Note: the PDK is modified. The flow below ran on ASAP7 with modified .lib files, in which the cells' delays, pin capacitances and power were randomly rescaled. The results are therefore not those of the original ASAP7. The other PDK files (.lef, .gds, wire RC) are unchanged.

`src/rtl/wb.sv`:
```
// swt16 write-back stage: stage register, register-file write port with forwarding mirror,
// retired-instruction / cycle counters and the halt state machine.
module wb #(
   parameter int unsigned IALU_WORD_WIDTH = 16,
   parameter int unsigned OPCODE_WIDTH    = 4,
   parameter int unsigned PC_WIDTH        = 12,
   parameter int unsigned PMEM_WORD_WIDTH = 16,
   parameter int unsigned REG_IDX_WIDTH   = 4,
   parameter int unsigned CNT_WIDTH       = 32,
   parameter logic [OPCODE_WIDTH-1:0] HALT_OPCODE = 4'hF
) (
   input  logic                       clock,
   input  logic                       reset,
   input  logic                       in_act_write_res_to_reg,
   input  logic [2:0]                 in_cycle_in_instr,
   input  logic [PMEM_WORD_WIDTH-1:0] in_instr,
   input  logic                       in_instr_is_bubble,
   input  logic [PC_WIDTH-1:0]        in_pc,
   input  logic [IALU_WORD_WIDTH-1:0] in_res,
   input  logic [REG_IDX_WIDTH-1:0]   in_res_reg_idx,
   output logic                       out_reg_wr_en,
   output logic [REG_IDX_WIDTH-1:0]   out_reg_wr_idx,
   output logic [IALU_WORD_WIDTH-1:0] out_reg_wr_data,
   output logic                       out_fwd_valid,
   output logic [REG_IDX_WIDTH-1:0]   out_fwd_idx,
   output logic [IALU_WORD_WIDTH-1:0] out_fwd_data,
   output logic [CNT_WIDTH-1:0]       out_instret,
   output logic [CNT_WIDTH-1:0]       out_cycle_cnt,
   output logic                       out_halted,
   output logic [PC_WIDTH-1:0]        out_last_pc
);

   typedef enum logic {RUN = 1'b0, HALTED = 1'b1} state_t;

   localparam logic [CNT_WIDTH-1:0] CNT_ONE = {{(CNT_WIDTH-1){1'b0}}, 1'b1};

   state_t                     r_state;
   state_t                     w_state_nxt;
   logic                       r_act_ff;
   logic [2:0]                 r_cycle_ff;
   logic [PMEM_WORD_WIDTH-1:0] r_instr_ff;
   logic                       r_bubble_ff;
   logic [PC_WIDTH-1:0]        r_pc_ff;
   logic [IALU_WORD_WIDTH-1:0] r_res_ff;
   logic [REG_IDX_WIDTH-1:0]   r_idx_ff;
   logic [CNT_WIDTH-1:0]       r_instret;
   logic [CNT_WIDTH-1:0]       r_cycle_cnt;
   logic [PC_WIDTH-1:0]        r_last_pc;
   logic                       w_retire;
   logic                       w_wr_en;
   logic                       w_is_halt;

   assign w_is_halt = (r_instr_ff[PMEM_WORD_WIDTH-1 -: OPCODE_WIDTH] == HALT_OPCODE);

   always_ff @(posedge clock) begin
      if (reset) r_state <= RUN;
      else       r_state <= w_state_nxt;
   end

   always_comb begin
      w_state_nxt = r_state;
      w_retire    = 1'b0;
      w_wr_en     = 1'b0;
      case (r_state)
         RUN: begin
            w_retire = ~r_bubble_ff & (r_cycle_ff == '0);
            w_wr_en  = r_act_ff & ~r_bubble_ff;
            if (w_retire && w_is_halt) w_state_nxt = HALTED;
         end
         HALTED: w_state_nxt = HALTED;
         default: w_state_nxt = RUN;
      endcase
   end

   always_ff @(posedge clock) begin
      if (reset) begin
         // Reset leaves an empty slot in the stage register so the first edge out of reset retires nothing.
         r_act_ff    <= 1'b0;
         r_cycle_ff  <= '0;
         r_instr_ff  <= '0;
         r_bubble_ff <= 1'b1;
         r_pc_ff     <= '0;
         r_res_ff    <= '0;
         r_idx_ff    <= '0;
         r_instret   <= '0;
         r_cycle_cnt <= '0;
         r_last_pc   <= '0;
      end else begin
         r_act_ff    <= in_act_write_res_to_reg;
         r_cycle_ff  <= in_cycle_in_instr;
         r_instr_ff  <= in_instr;
         r_bubble_ff <= in_instr_is_bubble;
         r_pc_ff     <= in_pc;
         r_res_ff    <= in_res;
         r_idx_ff    <= in_res_reg_idx;
         if (r_state == RUN) r_cycle_cnt <= r_cycle_cnt + CNT_ONE;
         if (w_retire) begin
            r_instret <= r_instret + CNT_ONE;
            r_last_pc <= r_pc_ff;
         end
      end
   end

   assign out_reg_wr_en   = w_wr_en;
   assign out_reg_wr_idx  = r_idx_ff;
   assign out_reg_wr_data = r_res_ff;
   assign out_fwd_valid   = w_wr_en;
   assign out_fwd_idx     = r_idx_ff;
   assign out_fwd_data    = r_res_ff;
   assign out_instret     = r_instret;
   assign out_cycle_cnt   = r_cycle_cnt;
   assign out_halted      = (r_state == HALTED);
   assign out_last_pc     = r_last_pc;

endmodule

```
`config.mk`:
```
export PLATFORM = asap7
export DESIGN_NAME = wb
export DESIGN_NICKNAME = d
export VERILOG_FILES = /design/src/rtl/wb.sv
export SDC_FILE = /design/constraint.sdc
export NUM_CORES = 1
export LEC_CHECK = 0
export ABC_CLOCK_PERIOD_IN_PS = 350
export BC_NLDM_LIB_FILES = /design/modified/asap7sc7p5t_AO_RVT_FF_nldm_211120.lib /design/modified/asap7sc7p5t_INVBUF_RVT_FF_nldm_220122.lib /design/modified/asap7sc7p5t_OA_RVT_FF_nldm_211120.lib /design/modified/asap7sc7p5t_SIMPLE_RVT_FF_nldm_211120.lib /design/modified/asap7sc7p5t_SEQ_RVT_FF_nldm_220123.lib
export BUFFER_PORTS_ARGS = -buffer_cell BUFx4_ASAP7_75t_R
export CAP_MARGIN = 20
export CORE_ASPECT_RATIO = 0.5
export CORE_MARGIN = 2
export CORE_UTILIZATION = 40
export CORNER = BC
export DETAILED_ROUTE_END_ITERATION = 16
export HOLD_SLACK_MARGIN = 15.0
export PLACE_DENSITY = 0.68
export SLEW_MARGIN = 5
export SYNTH_ARGS = -nofsm -noshare
export SYNTH_HDL_FRONTEND = slang
export SYNTH_SLANG_ARGS = --single-unit
```
`constraint.sdc`:
```
# times in ps, capacitances in fF
create_clock -name clock -period 350 [get_ports clock]
set_input_delay 52.5 -clock clock [delete_from_list [all_inputs] [get_ports clock]]
set_output_delay 52.5 -clock clock [all_outputs]
set_load 5 [all_outputs]
```
`asap7_excerpts/config.mk`:
```
# Excerpt of asap7/config.mk
# The design's config.mk overrides what is set with ?=.
export DONT_USE_CELLS          = *x1p*_ASAP7* *xp*_ASAP7*
export DONT_USE_CELLS          += SDF* ICG*
export IO_PLACER_H             ?= M4
export IO_PLACER_V             ?= M5
export PLACE_DENSITY ?= 0.60
export MIN_ROUTING_LAYER       ?= M2
export MIN_CLK_ROUTING_LAYER   ?= M4
export MAX_ROUTING_LAYER       ?= M7
```
`asap7_excerpts/tech.lef`:
```
# Excerpt of asap7/lef/asap7_tech_1x_201209.lef
LAYER M1
  TYPE ROUTING ;
  DIRECTION VERTICAL ;
  PITCH 0.036 ;
  WIDTH 0.018 ;
END M1
LAYER M2
  TYPE ROUTING ;
  DIRECTION HORIZONTAL ;
  WIDTH 0.018 ;
  PITCH 0.045 0.036 ;
END M2
LAYER M3
  TYPE ROUTING ;
  DIRECTION VERTICAL ;
  PITCH 0.036 ;
  WIDTH 0.018 ;
END M3
LAYER M4
  TYPE ROUTING ;
  DIRECTION HORIZONTAL ;
  PITCH 0.048 ;
  WIDTH 0.024 ;
END M4
LAYER M5
  TYPE ROUTING ;
  DIRECTION VERTICAL ;
  PITCH 0.048 ;
  WIDTH 0.024 ;
END M5
LAYER M6
  TYPE ROUTING ;
  DIRECTION HORIZONTAL ;
  PITCH 0.064 ;
  WIDTH 0.032 ;
END M6
LAYER M7
  TYPE ROUTING ;
  DIRECTION VERTICAL ;
  PITCH 0.064 ;
  WIDTH 0.032 ;
  TYPE ROUTING ;
  DIRECTION VERTICAL ;
END M7
# Excerpt of asap7/lef/asap7sc7p5t_28_R_1x_220121a.lef
SITE asap7sc7p5t
  CLASS CORE ;
  SIZE 0.054 BY 0.270 ;
END asap7sc7p5t
```
`asap7_excerpts/setRC.tcl`:
```
# Excerpt of asap7/setRC.tcl
# Resistance in kohm and capacitance in fF, per um of wire. Final timing uses extracted values instead.
set_layer_rc -layer M2 -resistance 4.62311E-02 -capacitance 1.84542E-01
set_layer_rc -layer M3 -resistance 3.63251E-02 -capacitance 1.53955E-01
set_layer_rc -layer M4 -resistance 2.03083E-02 -capacitance 1.89434E-01
set_layer_rc -layer M5 -resistance 1.93005E-02 -capacitance 1.71593E-01
set_layer_rc -layer M6 -resistance 1.18619E-02 -capacitance 1.76146E-01
set_layer_rc -layer M7 -resistance 1.25311E-02 -capacitance 1.47030E-01
set_wire_rc -signal -resistance 3.23151E-02 -capacitance 1.73323E-01
set_wire_rc -clock -resistance 5.13971E-02 -capacitance 1.44549E-01
```
`asap7_excerpts/modified/cells.lib`:
```
/* Modified .lib (not the original ASAP7 values) */
/* An excerpt, not the whole library; the values are the modified ones that the flow read. Cells:
   for some kinds of gate, the type with the most instances after synthesis (run 1). Some cells of
   the worst setup path after synthesis (run 1) are included. Some of that path's arcs have their
   delay table, with only the index points near the path's slews and loads. The other tables are
   samples, cut to their first index points. Units and nominal conditions, the same in each file,
   are given once. Everything else is left out. */
/* /design/modified/asap7sc7p5t_AO_RVT_FF_nldm_211120.lib (modified) */
library (asap7sc7p5t_AO_RVT_FF_nldm_211120) {
  delay_model : table_lookup;
  capacitive_load_unit (1,ff);
  leakage_power_unit : "1pW";
  time_unit : "1ps";
  voltage_unit : "1V";
  nom_voltage : 0.77;
  lu_table_template (delay_template_7x7_x1) {
    variable_1 : input_net_transition;
    variable_2 : total_output_net_capacitance;
  }
  cell (AOI21x1_ASAP7_75t_R) {
    area : 0.11664;
    leakage_power () {
      value : 66.2499;
    }
    pin (Y) {
      direction : output;
      function : "(!A1 * !B) + (!A2 * !B)";
      max_capacitance : 23.04;
      timing () {
        related_pin : "A1";
        timing_sense : negative_unate;
        timing_type : combinational;
        cell_rise (delay_template_7x7_x1) {
          index_1 ("5, 10");
          index_2 ("0.36, 0.72, 1.44");
          values ( \
            "11.8766, 13.9387, 17.8677", \
            "13.7476, 16.04, 20.0371" \
          );
        }
      }
    }
    pin (A1) {
      direction : input;
      capacitance : 1.04142;
    }
    pin (A2) {
      direction : input;
      capacitance : 0.915407;
    }
    pin (B) {
      direction : input;
      capacitance : 1.04296;
    }
  }
}
/* /design/modified/asap7sc7p5t_INVBUF_RVT_FF_nldm_220122.lib (modified) */
library (asap7sc7p5t_INVBUF_RVT_FF_nldm_211120) {
  lu_table_template (delay_template_7x7_x1) {
    variable_1 : input_net_transition;
    variable_2 : total_output_net_capacitance;
  }
  cell (BUFx2_ASAP7_75t_R) {
    area : 0.0729;
    leakage_power () {
      value : 44.3591;
    }
    pin (Y) {
      direction : output;
      function : "A";
      max_capacitance : 92.16;
      timing () {
        related_pin : "A";
        timing_sense : positive_unate;
        timing_type : combinational;
        cell_fall (delay_template_7x7_x1) {
          index_1 ("10, 20, 40, 80");
          index_2 ("2.88, 5.76, 11.52, 23.04");
          values ( \
            "23.1084, 28.1819, 37.4814, 55.536", \
            "27.3084, 32.3855, 41.6284, 59.6731", \
            "33.8528, 39.1031, 48.4674, 66.5352", \
            "42.971, 48.3658, 57.9894, 76.0092" \
          );
        }
      }
    }
    pin (A) {
      direction : input;
      capacitance : 0.646287;
    }
  }
  cell (INVx1_ASAP7_75t_R) {
    area : 0.04374;
    leakage_power () {
      value : 15.6558;
    }
    pin (Y) {
      direction : output;
      function : "!A";
      max_capacitance : 46.08;
    }
    pin (A) {
      direction : input;
      capacitance : 0.683716;
    }
  }
  cell (INVx2_ASAP7_75t_R) {
    area : 0.05832;
    pin (Y) {
      direction : output;
      function : "!A";
      max_capacitance : 92.16;
      timing () {
        related_pin : "A";
        timing_sense : negative_unate;
        timing_type : combinational;
        cell_fall (delay_template_7x7_x1) {
          index_1 ("40, 80, 160");
          index_2 ("2.88, 5.76, 11.52");
          values ( \
            "24.2454, 35.2827, 51.8102", \
            "30.6225, 45.2918, 67.8837", \
            "37.9822, 57.615, 87.407" \
          );
        }
      }
    }
    pin (A) {
      direction : input;
      capacitance : 1.32045;
    }
  }
}
/* /design/modified/asap7sc7p5t_OA_RVT_FF_nldm_211120.lib (modified) */
library (asap7sc7p5t_OA_RVT_FF_nldm_211120) {
  lu_table_template (delay_template_7x7_x1) {
    variable_1 : input_net_transition;
    variable_2 : total_output_net_capacitance;
  }
  cell (OAI21x1_ASAP7_75t_R) {
    area : 0.11664;
    leakage_power () {
      value : 42.1243;
    }
    pin (Y) {
      direction : output;
      function : "(!A1 * !A2) + (!B)";
      max_capacitance : 46.08;
      timing () {
        related_pin : "A1";
        timing_sense : negative_unate;
        timing_type : combinational;
        cell_rise (delay_template_7x7_x1) {
          index_1 ("5, 10, 20");
          index_2 ("0.72, 1.44");
          values ( \
            "9.14892, 11.448", \
            "10.9554, 13.2185", \
            "13.9703, 16.7694" \
          );
        }
      }
    }
    pin (A1) {
      direction : input;
      capacitance : 1.15247;
    }
    pin (A2) {
      direction : input;
      capacitance : 1.0034;
    }
    pin (B) {
      direction : input;
      capacitance : 1.28237;
    }
  }
}
/* /design/modified/asap7sc7p5t_SIMPLE_RVT_FF_nldm_211120.lib (modified) */
library (asap7sc7p5t_SIMPLE_RVT_FF_nldm_250407) {
  lu_table_template (delay_template_7x7) {
    variable_1 : input_net_transition;
    variable_2 : total_output_net_capacitance;
  }
  power_lut_template (power_template_7x7) {
    variable_1 : input_transition_time;
    variable_2 : total_output_net_capacitance;
  }
  cell (AND2x2_ASAP7_75t_R) {
    area : 0.08748;
    cell_leakage_power : 76.7672;
    leakage_power () {
      value : 76.7672;
    }
    pin (Y) {
      direction : output;
      function : "(A * B)";
      max_capacitance : 92.16;
      timing () {
        related_pin : "B";
        timing_sense : positive_unate;
        timing_type : combinational;
        cell_rise (delay_template_7x7) {
          index_1 ("10, 20");
          index_2 ("1.44, 2.88");
          values ( \
            "19.529, 22.5796", \
            "22.7823, 25.8313" \
          );
        }
      }
      internal_power () {
        related_pin : "B";
        rise_power (power_template_7x7) {
          index_1 ("5, 10");
          index_2 ("1.44, 2.88, 5.76");
          values ( \
            "0.947057, 0.978683, 1.00912", \
            "0.932737, 0.960381, 0.993901" \
          );
        }
      }
    }
    pin (A) {
      direction : input;
      capacitance : 0.554216;
    }
    pin (B) {
      direction : input;
      capacitance : 0.565471;
    }
  }
  cell (NAND2x1_ASAP7_75t_R) {
    area : 0.08748;
    cell_leakage_power : 43.0835;
    leakage_power () {
      value : 43.0835;
    }
    pin (Y) {
      direction : output;
      function : "(!A) + (!B)";
      max_capacitance : 46.08;
      timing () {
        related_pin : "A";
        timing_sense : negative_unate;
        timing_type : combinational;
        cell_rise (delay_template_7x7) {
          index_1 ("5, 10");
          index_2 ("0.72, 1.44, 2.88");
          values ( \
            "13.2609, 16.6848, 23.3403", \
            "16.0637, 19.508, 26.2088" \
          );
        }
      }
    }
    pin (A) {
      direction : input;
      capacitance : 1.21925;
    }
    pin (B) {
      direction : input;
      capacitance : 1.22102;
    }
  }
  cell (NOR2x1_ASAP7_75t_R) {
    area : 0.08748;
    cell_leakage_power : 33.0285;
    leakage_power () {
      value : 33.0285;
    }
    pin (Y) {
      direction : output;
      function : "(!A * !B)";
      max_capacitance : 46.08;
      timing () {
        related_pin : "A";
        timing_sense : negative_unate;
        timing_type : combinational;
        cell_rise (delay_template_7x7) {
          index_1 ("5, 10");
          index_2 ("0.72, 1.44, 2.88");
          values ( \
            "7.55087, 9.65316, 13.765", \
            "8.90717, 11.0766, 15.2089" \
          );
        }
      }
    }
    pin (A) {
      direction : input;
      capacitance : 1.06765;
    }
    pin (B) {
      direction : input;
      capacitance : 1.08211;
    }
  }
  cell (OR4x1_ASAP7_75t_R) {
    area : 0.10206;
    cell_leakage_power : 43.0228;
    leakage_power () {
      value : 43.0228;
    }
    pin (Y) {
      direction : output;
      function : "(A) + (B) + (C) + (D)";
      max_capacitance : 46.08;
    }
    pin (A) {
      direction : input;
      capacitance : 0.702915;
    }
    pin (B) {
      direction : input;
      capacitance : 0.6566;
    }
    pin (C) {
      direction : input;
      capacitance : 0.655197;
    }
    pin (D) {
      direction : input;
      capacitance : 0.674574;
    }
  }
  cell (OR5x1_ASAP7_75t_R) {
    area : 0.11664;
    pin (Y) {
      direction : output;
      function : "(A) + (B) + (C) + (D) + (E)";
      max_capacitance : 46.08;
      timing () {
        related_pin : "D";
        timing_sense : positive_unate;
        timing_type : combinational;
        cell_fall (delay_template_7x7) {
          index_1 ("20, 40");
          index_2 ("0.72, 1.44");
          values ( \
            "58.4677, 63.9948", \
            "63.3223, 68.8996" \
          );
        }
      }
    }
    pin (A) {
      direction : input;
      capacitance : 0.607054;
    }
    pin (B) {
      direction : input;
      capacitance : 0.559051;
    }
    pin (C) {
      direction : input;
      capacitance : 0.556907;
    }
    pin (D) {
      direction : input;
      capacitance : 0.557342;
    }
    pin (E) {
      direction : input;
      capacitance : 0.600964;
    }
  }
  cell (XNOR2x2_ASAP7_75t_R) {
    area : 0.16038;
    cell_leakage_power : 118.861;
    leakage_power () {
      value : 118.861;
    }
    pin (Y) {
      direction : output;
      function : "(A * B) + (!A * !B)";
      max_capacitance : 92.16;
      timing () {
        related_pin : "B";
        timing_sense : non_unate;
        timing_type : combinational;
        cell_rise (delay_template_7x7) {
          index_1 ("10, 20, 40");
          index_2 ("1.44, 2.88");
          values ( \
            "30.8822, 34.1", \
            "34.6229, 37.8387", \
            "39.7373, 42.9564" \
          );
        }
      }
      internal_power () {
        related_pin : "B";
        rise_power (power_template_7x7) {
          index_1 ("5, 10, 20");
          index_2 ("1.44, 2.88, 5.76");
          values ( \
            "1.65283, 1.67891, 1.70105", \
            "1.63704, 1.66156, 1.68505", \
            "1.62746, 1.65248, 1.67619" \
          );
        }
      }
    }
    pin (A) {
      direction : input;
      capacitance : 0.887437;
    }
    pin (B) {
      direction : input;
      capacitance : 0.831759;
    }
  }
}
/* /design/modified/asap7sc7p5t_SEQ_RVT_FF_nldm_220123.lib (modified) */
library (asap7sc7p5t_SEQ_RVT_FF_nldm_220123) {
  lu_table_template (delay_template_7x7) {
    variable_1 : input_net_transition;
    variable_2 : total_output_net_capacitance;
  }
  power_lut_template (passive_power_template_7x1) {
    variable_1 : input_transition_time;
  }
  cell (DFFHQNx1_ASAP7_75t_R) {
    area : 0.2916;
    leakage_power () {
      value : 87.4048;
    }
    pin (QN) {
      direction : output;
      function : "IQN";
      max_capacitance : 46.08;
      timing () {
        related_pin : "CLK";
        timing_sense : non_unate;
        timing_type : rising_edge;
        cell_rise (delay_template_7x7) {
          index_1 ("5, 10");
          index_2 ("5.76, 11.52, 23.04");
          values ( \
            "99.167, 129.807, 188.187", \
            "102.162, 132.827, 191.185" \
          );
        }
      }
    }
    pin (CLK) {
      direction : input;
      capacitance : 0.53767;
      internal_power () {
        when : "(!D * !QN)";
        fall_power (passive_power_template_7x1) {
          index_1 ("5, 10, 20");
          values ( \
            "0.737237, 0.731286, 0.72599" \
          );
        }
      }
    }
    pin (D) {
      direction : input;
      capacitance : 0.639991;
    }
    ff (IQN,IQNN) {
      clocked_on : "CLK";
      next_state : "!D";
    }
  }
}
```
# results with the modified .lib
### After elaboration in Yosys (flattened, before gate mapping)

Index checks and enable logic that the tools add are counted.

| storage, ports and cells | value |
|---|---|
| output and inout bits | 119 |
| word-level logic and storage cells | 24 |
| input bits | 55 |
| flip-flop bits (word level) | 130 |

| operators by class | value |
|---|---|
| mux-type cells | 4 |
| equal/unequal tests | 1 |
| $add $sub $neg | 2 |
| bitwise gates (word level) | 4 |
| reduce and logical (&&, ||, !) cells | 2 |

Operators with widths:

| cell | number |
|---|---|
| $add A32 B1 Y32 const B | 2 |
| $eq A4 B4 Y1 const B | 1 |
| $logic_not A3 Y1 | 1 |
| $mux W1 | 3 |
| $and A1 B1 Y1 | 2 |
| $not A1 Y1 | 2 |
| $pmux W1 S2 | 1 |
| $logic_and A1 B1 Y1 | 1 |

### Longest topological paths before layout

Gate-level depths: netlist (run 1).

| depth | value |
|---|---|
| depth in word-level cells | 5 |
| gate-level depth with buffers | 7 |
| gate-level depth less buffers | 5 |

### Worst setup path after synthesis (run 1)

OpenSTA, ideal clock, no wires.

| timing path | value |
|---|---|
| kind | register to register |
| start point | reg r_state (netlist: out_halted) |
| end point | reg r_cycle_cnt[28] (netlist: out_cycle_cnt[28]) |
| setup slack | -57.1 ps |
| setup time | 29.2 ps |
| arrival time | 377.9 ps |
| path buffers | 1 |
| clock period less this slack | 407.1 ps |
| stages on the path, launching flop included | 7 |
| data required time | 320.8 ps |
| cells stage by stage | DFFHQNx1 > INVx2 > OR5x1 > BUFx2 > OR5x1 > XNOR2x2 > AND2x2 |

RTL lines:

| what | line | source |
|---|---|---|
| start, declared | 37 | `state_t r_state;` |
| start signal, assigned | 57 | `else r_state <= w_state_nxt;` |
| end signal, assigned | 96 | `if (r_state == RUN) r_cycle_cnt <= r_cycle_cnt + CNT_ONE;` |
| end, declared | 47 | `logic [CNT_WIDTH-1:0] r_cycle_cnt;` |

### Cells and area after synthesis (run 1), for the excerpt's cell types

Cells by type:

| library cell | number | area of all instances (um^2) |
|---|---|---|
| DFFHQNx1 | 118 | 34.409 |
| INVx1 | 98 | 4.287 |
| AND2x2 | 80 | 6.998 |
| OR4x1 | 42 | 4.287 |
| XNOR2x2 | 41 | 6.576 |
| BUFx2 | 41 | 2.989 |
| NAND2x1 | 17 | 1.487 |
| OAI21x1 | 15 | 1.750 |
| OR5x1 | 15 | 1.750 |
| NOR2x1 | 5 | 0.437 |
| AOI21x1 | 3 | 0.350 |
| INVx2 | 1 | 0.058 |
| types not in the excerpt (13) | 89 | 8.733 |
| all cells | 565 | 74.110 |

### Slew, load and delay along the worst setup path after synthesis (run 1)

OpenSTA, ideal clock, no wires.

| start of the path | value |
|---|---|
| kind | register to register |
| clock arrival at the launching flip-flop | 0.0 ps |

Arc by arc:

| library cell | arc | edge in and out | slew at the input (ps) | fanout | output load (fF) | arc delay (ps) | arrival at the output (ps) |
|---|---|---|---|---|---|---|---|
| DFFHQNx1 | CLK->QN | rise->rise | 0.0 | 5 | 6.12 | 98.1 | 98.1 |
| INVx2 | A->Y | rise->fall | 84.5 | 4 | 6.91 | 50.6 | 148.7 |
| OR5x1 | A->Y | fall->fall | 65.4 | 4 | 2.55 | 78.7 | 227.4 |
| BUFx2 | A->Y | fall->fall | 37.7 | 10 | 6.29 | 39.2 | 266.6 |
| OR5x1 | D->Y | fall->fall | 25.9 | 1 | 0.75 | 60.2 | 326.8 |
| XNOR2x2 | B->Y | fall->rise | 21.2 | 1 | 0.56 | 33.0 | 359.7 |
| AND2x2 | B->Y | rise->rise | 11.0 | 1 | 0.64 | 18.2 | 377.9 |

| end of the path | value |
|---|---|
| arrival time | 377.9 ps |
| data required time | 320.8 ps |
| setup slack | -57.1 ps |

# results with the modified .lib
==> metrics.cfg, run 1 <==
[synth]
synthCells = 565
synthXorXnorAreaFrac = 0.08873
syn_nets = 620
ys_seq_elements = 118
yosysUniqueCellTypes = 25
syn_area_um2 = 74.11
synth_seq_area_share = 0.4643
syn_avg_cell_area_um2 = 0.1312
yosysWarnings = 1
synth_compound_area_frac = 0.05095
synth_adder_area_share = 0
yosys.area_share.simple = 0.2916
synth_comb_area_leader = simple AND/OR/NAND/NOR gates

[place]
dp_hpwl_um = 1295
numPortBuffers = 161
place_ws_ps = -45.34
gp_congestion = 0.5391

[power]
irDropWorstVdd_uv = 5214
p_leak_nw = 49.68
power_density_nw_per_um2 = 14200

[timing]
worst_pin_slew_ps = 65.67
finalClockSkew_ps = 5.784
fmax_mhz = 2732
min_period_ps = 366.0
worst_slack_ps = -15.99
finalMaxSlewViolations = 0
setup_violations = 23
hold_viol_final = 0
timing.final.crit_share = 1.046
rsz0062_at_grt = yes
slew_headroom = 0.7948
hold_slack_ps = 25.28

[worst_setup_path]
crit_path_start_kind = flip-flop
cp_max_fo = 5
reg2reg_to = out_cycle_cnt[29]
crit_chain = INVx3 -> OR5x1 -> BUFx3 -> OR3x1 -> OR3x1 -> AOI21x1
reg2reg_from = out_halted
cpMostUsedCell = OR3x1
slowest_delay_ps = 105
arrival_ps = 428
timing.reg2reg.setup_slack_ps = -16
endpoint = out_cycle_cnt[29]
critPathSlowestCell = DFFHQNx2
reg2regPathDepth = 6
worstPathRequired_ps = 412
crit_path_end_kind = flip-flop
critPathLaunch = out_halted
worstSetupPathType = reg2reg

[job]
cap_violations = 0

[clock_network]
clk_pin_slew_worst_paths_ps = 16
h-tree-depth = 4
clk_latency_ps = 88
clock_path_buffers = 2
cts_buffers = 17
cts_root_buffer = BUFx4
tritoncts = built
cts_sinks = 118

[finish]
fin_nets = 966
antennaDiodeCount = 0
drive_above_1_share = 0.6115
syn_to_final_growth_pct = 50.90
fill_cells = 922

[routing]
num_vias = 5945
routedWlPerCell_um = 1.828
drt-total-wl_um = 1817
drc = 0
viasPerCell = 5.981
drtIter0Drc = 104
drtAntennaViolNets = 0
dr.pass1.iters = 4

[floorplan]
start_util = 0.4091
die_area_um2 = 316.8
rows = 35
dieWidth_um = 23.25
num_io_pins = 174
die_y_um = 13.63
coreArea_um2 = 181.2

[grt]
grt_first_pass_wirelength_um = 2810
m3_usage = 0.1487
top_usage_layer = M3
use_m2 = 0.1312
grt_max_degree = 43
grt_pass1_vias = 5710
overflow = 0
grt_use_total = 0.06916
use_m4 = 0.02914

[status]
outcome = complete, but fails checks
failed_checks = setup timing

[hold_path]
hold_class = in2reg

-- cells by family (layout without fill, tap and decap cells) --
logic type             after synthesis  in the layout
flip-flops                         118            118
AO/OA/AOI/OAI                       33             33
AND/OR/NAND/NOR                    231            231
XOR/XNOR                            41             41
buffers and inverters              142            501
-- area by class of cell --
| type | instances | area [um2] | share of cell area |
|---|---|---|---|
| clock buffers | 21 | 4.301 | 0.03846 |
| flip-flops and latches | 118 | 34.47 | 0.3082 |
| repair buffers | 370 | 33.29 | 0.2977 |
| multi-input cells | 305 | 32.09 | 0.2870 |
| clock inverters | 11 | 1.254 | 0.01121 |
| well taps | 70 | 2.041 | 0.01825 |
| inverters | 99 | 4.389 | 0.03924 |
-- state kept, by name, indices dropped and copies added (netlist names) --
name	count
out_cycle_cnt	32
out_fwd_idx	4
r_cycle_ff	3
out_last_pc	12
r_instr_ff	4
out_halted	1
r_bubble_ff	1
r_act_ff	1
out_fwd_data	16
r_pc_ff	12
out_instret	32
-- metal layers --
layer	share of wire	up-vias	routed length, um
M7	0	-	0
M2	0.36	3016	652
M6	0	0	0
M4	0.074	136	135
M3	0.50	302	914
M5	0.063	0	114
M1	-	2491	-
-- where the power goes --
group | total, mW | switching [mW] | internal, mW
logic | 0.186 | 0.0596 | 0.126
registers | 0.530 | 0.00638 | 0.523
clock network | 0.873 | 0.255 | 0.618
total | 1.59 | 0.321 | 1.27
-- cells in the final DEF (no fill, tap or decap) --
cell          instances
BUFx12                4
BUFx3                79
NOR2x2                1
OR2x2                12
OAI21x1              15
OR5x1                15
BUFx4f                1
NAND2x2               1
INVx1                97
NOR2x1                4
NAND2x1              17
BUFx4               159
AOI21x1               3
OR3x2                 3
OA21x2                1
AND2x2               80
AO21x1                2
NAND3x2               1
BUFx10               16
OR4x1                39
CKINVDCx5p33          1
BUFx2               125
OR4x2                 4
BUFx6f                7
OR5x2                 1
DFFHQNx2              4
INVx3                 5
DFFHQNx1            114
INVx5                 7
AND3x1               20
OA211x2              12
OR3x1                33
XNOR2x2              41
-- timing repair --
action                                 4_1_cts  5_1_grt
cloned                                       1        1
setup endpoints to repair                   38       41
setup buffers                               16       10
endpoints found under the hold margin       46        0
pin swaps                                   17       19
hold buffers                               125        0
resized for setup                            7        3
-- worst max-delay path: cells and delay by family (launching register included) --
| kind | cells | cell delay [ps] |
|---|---|---|
| simple gates | 3 | 162 |
| flops | 1 | 105 |
| buf+inv | 2 | 53 |
| compound gates | 1 | 19 |
-- stage by stage --
step / utilization / setup TNS (ps) / instances / area [um2] / total power [mW]
2_1_floorplan: - / -979.0 / 565 / 74.26 / 0.6249
3_3_place_gp: 0.5218 / -634.5 / 809 / 94.52 / 0.6852
3_5_place_dp: 0.5218 / -755.8 / 809 / 94.52 / 0.6860
4_1_cts: 0.6118 / -221.1 / 983 / 110.8 / 1.595
5_1_grt: 0.6173 / -404.7 / 994 / 111.8 / 1.620
6_report: 0.6173 / -152.8 / 994 / 111.8 / 1.588
-- cell usage after synthesis --
library cell	instances	area, um2
DFFHQNx1	118	34.41
INVx1	98	4.287
AND2x2	80	6.998
OR4x1	42	4.287
BUFx2	41	2.989
XNOR2x2	41	6.576
OR3x1	35	3.062
AND3x1	20	1.750
NAND2x1	17	1.487
OAI21x1	15	1.750
OR5x1	15	1.750
OA211x2	12	1.400
OR2x2	12	1.050
NOR2x1	5	0.4374
AOI21x1	3	0.3499
AO21x1	2	0.1750
BUFx12f	1	0.2624
BUFx6f	1	0.1458
INVx2	1	0.05832
NAND2x2	1	0.1458
NAND3x2	1	0.2916
OA21x2	1	0.1021
OR3x2	1	0.1021
OR4x2	1	0.1166
OR5x2	1	0.1312
-- how the worst min path moves through the flow --
stage	slack [ps]	endpoint	startpoint	cells past startpoint
finish	25	r_bubble_ff	in_instr_is_bubble	4
global route	21	r_bubble_ff	in_instr_is_bubble	4
CTS	24	out_fwd_idx[0]	in_res_reg_idx[0]	5
detailed placement	73	r_pc_ff[8]	in_pc[8]	2
global placement	73	out_fwd_data[8]	in_res[8]	2
floorplan	49	out_fwd_data[0]	in_res[0]	1
No activity file was read; power rests on OpenSTA's default activity.
==> run 2, diff against run 1 <==
Settings changed: ABC_CLOCK_PERIOD_IN_PS 350 to 340, PLACE_DENSITY 0.68 to 0.65.
Clock period 350 ps to 340 ps, I/O delays scaled along.
# results with the modified .lib
==> run 2 against run 1 <==
The run still ends with setup timing unresolved. Worst setup slack lost 9.2 ps. Largest power group unchanged. Total power increased by 4.9%. Via count grew 2.4%. First-iteration DRC count is 51% lower. Worst hold slack lost 1.7 ps. Global-route usage about the same. Critical endpoint is now out_instret[30]. Combinational power grew 3%.
==> metrics.cfg, run 2 (synthesis gave the netlist of run 1 again) <==
[timing]
setup_violations = 34
finalClockSkew_ps = 5.821
rsz0062_at_grt = yes
hold_slack_ps = 23.57
fmax_mhz = 2738
min_period_ps = 365.2
timing.final.crit_share = 1.074
worst_pin_slew_ps = 95.38
hold_viol_final = 0
tns_ps = -473.4
slew_headroom = 0.7019
finalMaxSlewViolations = 0
worst_slack_ps = -25.19

[clock_network]
clk_pin_slew_worst_paths_ps = 15
cts_sinks = 118
clk_latency_ps = 88
clock_path_buffers = 2
h-tree-depth = 4
tritoncts = built
cts_buffers = 17
cts_root_buffer = BUFx4

[place]
gp_congestion = 0.5420
place_ws_ps = -39.97
dpl_cell_area_um2 = 95.25
numPortBuffers = 161
dp_hpwl_um = 1304
dp.cells = 816

[routing]
num_vias = 6086
routedWlPerCell_um = 1.853
viasPerCell = 6.135
wl_m2_um = 639
m3_length_um = 939
dr.pass1.iters = 3
drtIter0Drc = 51
wl_m4_um = 143
drtAntennaViolNets = 0
drt-total-wl_um = 1838
drc = 0

[finish]
final_cell_mix = 160 x BUFx4, 127 x BUFx2, 115 x DFFHQNx1, 97 x INVx1, 80 x AND2x2
fin_util = 0.6175
fin_nets = 964
fin_area_um2 = 111.9
final_cells = 992
final_common_cell = BUFx4
antennaDiodeCount = 0
drive_above_1_share = 0.6095
syn_to_final_growth_pct = 50.95

[worst_setup_path]
crit_path_end_kind = flip-flop
reg2reg_to = out_instret[30]
crit_path_start_kind = flip-flop
reg2regPathDepth = 6
worstPathRequired_ps = 412
arrival_ps = 437
reg2reg_from = out_instret[2]
worstSetupPathType = reg2reg
timing.reg2reg.setup_slack_ps = -25
cp_max_fo = 7

[power]
p_leak_nw = 50.01
power_density_nw_per_um2 = 14900
comb_power_share = 0.115
p_switching_mw = 0.3167
pwr-share-seq = 0.327
irDropWorstVdd_uv = 5976
clockPowerShare = 0.557
swShare = 0.1901
finalPower_mw = 1.666
intPower_mw = 1.350

[hold_path]
hold_path_depth = 4
min_from = in_instr_is_bubble
hold_class = in2reg
holdPathEnd = r_bubble_ff

[floorplan]
die_y_um = 13.63
num_io_pins = 174
coreArea_um2 = 181.2
start_util = 0.4091
dieWidth_um = 23.25
rows = 35
die_area_um2 = 316.8

[grt]
grt_max_degree = 49
overflow = 0
grt_use_total = 0.06959
grt_pass1_vias = 5851
grt_first_pass_wirelength_um = 2823

[status]
outcome = complete, but fails checks
failed_checks = setup timing

[job]
cap_violations = 0

==> run 2: changes by cell type in the layout (fill, tap and decap cells not counted), sizes merged <==
cell	change
INV	-2
BUF	+1
CKINVDC	-1
==> run 2: per-layer routing <==
layer,vias up,track usage,part of all wire
M4,134,0.03208,0.078
M5,0,0.02765,0.063
M7,-,0,0
M1,2487,-,-
M3,310,0.1502,0.51
M2,3155,0.1285,0.35
M6,0,0,0
==> run 2: power groups by stage <==
stage               logic (mW)  clock network [mW]  registers (mW)
global route             0.198               0.955           0.546
floorplan               0.0801                   0           0.563
CTS                      0.192               0.937           0.545
finish                   0.192               0.929           0.545
detailed placement       0.144                   0           0.563
global placement         0.144                   0           0.563
==> run 2: timing repair <==
item                                    CTS  global route
resized for setup                         7             6
setup buffers                            10             6
hold buffers                            125             0
endpoints found under the setup margin   35            45
pin swaps                                29            23
endpoints found under the hold margin    46             0
gates cloned                              0             3
==> run 2: final cells by class <==
type / count / area, um2
clock buffer: 24 / 4.782
clock inverter: 8 / 0.6998
fill: 930 / 69.28
inverter: 99 / 4.403
multi-input combinational: 305 / 32.18
sequential: 118 / 34.45
tap: 70 / 2.041
timing repair buffer: 368 / 33.32
==> run 2: how the worst max path moves through the flow <==
stage,from,end
2_1_floorplan,out_cycle_cnt[5],out_cycle_cnt[27]
3_3_place_gp,out_instret[9],out_instret[24]
3_5_place_dp,out_instret[9],out_instret[24]
4_1_cts,out_cycle_cnt[5],out_cycle_cnt[19]
5_1_grt,out_instret[2],out_instret[24]
6_report,out_instret[2],out_instret[30]
==> run 2: worst max-delay path, cell delays in order, from the launching register on <==
cell      delay (ps)
DFFHQNx1          75
OR4x2             66
OR5x1             73
BUFx6f            30
OR5x1             53
XNOR2x2           33
AND2x2            18
==> run 3, diff against run 2 <==
Settings changed: CORE_UTILIZATION 40 to 50, PLACE_DENSITY 0.65 to 0.78.
# results with the modified .lib
==> run 3 against run 2 <==
The flow still finishes with violations (setup timing). Maximum frequency is 0.20% lower. Flip-flop and latch count is the same. Largest power group unchanged. Final cell count fell by 0.50%. Sequential share of layout area is essentially flat. Worst hold slack gained 1.8 ps. Clock skew about the same.
==> metrics.cfg, run 3 (synthesis gave the netlist of run 1 again) <==
[status]
outcome = complete, but fails checks
failed_checks = setup timing

[worst_setup_path]
worstSetupPathType = reg2reg
slowest_delay_ps = 85
crit_path_start_kind = flip-flop
crit_chain = OR5x2 -> OR3x2 -> OR5x1 -> XNOR2x2 -> AND2x2
timing.reg2reg.setup_slack_ps = -26
cp_max_fo = 8
arrival_ps = 438
critPathSlowestCell = OR5x2
crit_path_end_kind = flip-flop
worstPathRequired_ps = 412

[routing]
routedWlPerCell_um = 1.890
dr.pass1.iters = 4
drtAntennaViolNets = 0
num_vias = 6124
viasPerCell = 6.205
drc = 0
drt-total-wl_um = 1865
drtIter0Drc = 143

[power]
p_switching_mw = 0.3179
comb_power_share = 0.118
pwr-share-seq = 0.333
p_leak_nw = 50.24
irDropWorstVdd_uv = 5808
power_density_nw_per_um2 = 14650
intPower_mw = 1.320
clockPowerShare = 0.549
swShare = 0.1941
finalPower_mw = 1.638

[place]
numPortBuffers = 161
gp_congestion = 0.5352
dp_hpwl_um = 1270

[clock_network]
tritoncts = built
h-tree-depth = 4
cts_root_buffer = BUFx4
clock_path_buffers = 2
cts_sinks = 118
clk_latency_ps = 88
clk_pin_slew_worst_paths_ps = 16
cts_buffers = 17

[finish]
fill_cells = 631
drive_above_1_share = 0.6097
final_cell_mix = 159 x BUFx4, 127 x BUFx2, 115 x DFFHQNx1, 97 x INVx1, 80 x AND2x2
final_common_cell = BUFx4
fin_nets = 967
antennaDiodeCount = 0
syn_to_final_growth_pct = 50.82

[floorplan]
die_area_um2 = 267.5
dieWidth_um = 21.22
coreArea_um2 = 143.3
rows = 31
die_y_um = 12.61
start_util = 0.5172
num_io_pins = 174

[hold_path]
hold_class = in2reg

[timing]
worst_slack_ps = -25.91
slew_headroom = 0.7124
worst_pin_slew_ps = 92.04
min_period_ps = 365.9
fmax_mhz = 2733
finalClockSkew_ps = 5.809
setup_violations = 35
rsz0062_at_grt = yes
hold_slack_ps = 25.37
timing.final.crit_share = 1.076
hold_viol_final = 0
finalMaxSlewViolations = 0

[grt]
grt_use_total = 0.08451
grt_first_pass_wirelength_um = 2938
grt_pass1_vias = 6039
grt_max_degree = 41
overflow = 0

[job]
cap_violations = 0

## run 3: cell types whose count changed in the layout (fill, tap and decap cells not counted), sizes merged
cell  before  now
BUF      392  394
INV      107  108
## run 3: path summary, 6_finish.rpt
path / from / endpoint / depth (start not counted)
setup / recovery: out_instret[9] / out_instret[24] / 5
hold / removal: in_instr_is_bubble / r_bubble_ff / 4
setup reg to reg: out_instret[9] / out_instret[24] / 5
hold reg to reg: out_cycle_cnt[31] / out_cycle_cnt[31] / 2
## run 3: layout make-up
cell class,count,area [um2],area share
multi-input cells,305,32.16,0.2878
well taps,62,1.808,0.01618
inverters,99,4.389,0.03926
flip-flops and latches,118,34.45,0.3082
repair buffers,371,33.65,0.3011
clock buffers,23,4.549,0.04070
clock inverters,9,0.7582,0.006783
## run 3: worst max-delay path, delay by kind of cell (launching register included)
family        cells  cell delay [ps]
flops             1               79
simple gates      4              237
xor+xnor          1               34
## run 3: power by group through the flow
stage	logic [mW]	registers (mW)	clock network, mW
after floorplan	0.0801	0.563	0
after global placement	0.142	0.563	0
after detailed placement	0.142	0.563	0
after CTS	0.191	0.546	0.901
after global routing	0.199	0.546	0.922
final	0.193	0.546	0.899
## run 3: layer usage
metal | track usage | wire length (um) | share of wire | up-vias
M7 | 0 | 0 | 0 | -
M6 | 0 | 0 | 0 | 0
M5 | 0.02810 | 94 | 0.050 | 0
M4 | 0.04191 | 192 | 0.10 | 130
M3 | 0.1890 | 965 | 0.52 | 356
M2 | 0.1501 | 613 | 0.33 | 3145
M1 | - | - | - | 2493
## run 3: repair_timing
action	in CTS	in global routing
gates cloned	3	1
setup endpoints to repair	34	44
setup buffers	12	11
endpoints found under the hold margin	46	0
gates resized for setup	7	10
hold buffers	125	0
pin swaps	35	39
## run 3: per-stage QoR
stage / util / TNS, ps / worst slack (ps) / cell area, um2 / cells
final: 0.7801 / -407.3 / -25.91 / 111.8 / 987
after global routing: 0.7801 / -664.5 / -31.86 / 111.8 / 987
after CTS: 0.7702 / -391.4 / -25.07 / 110.4 / 976
after detailed placement: 0.6595 / -679.2 / -40.39 / 94.49 / 804
after global placement: 0.6595 / -595.9 / -36.64 / 94.49 / 804
after floorplan: - / -1372 / -57.74 / 74.26 / 565
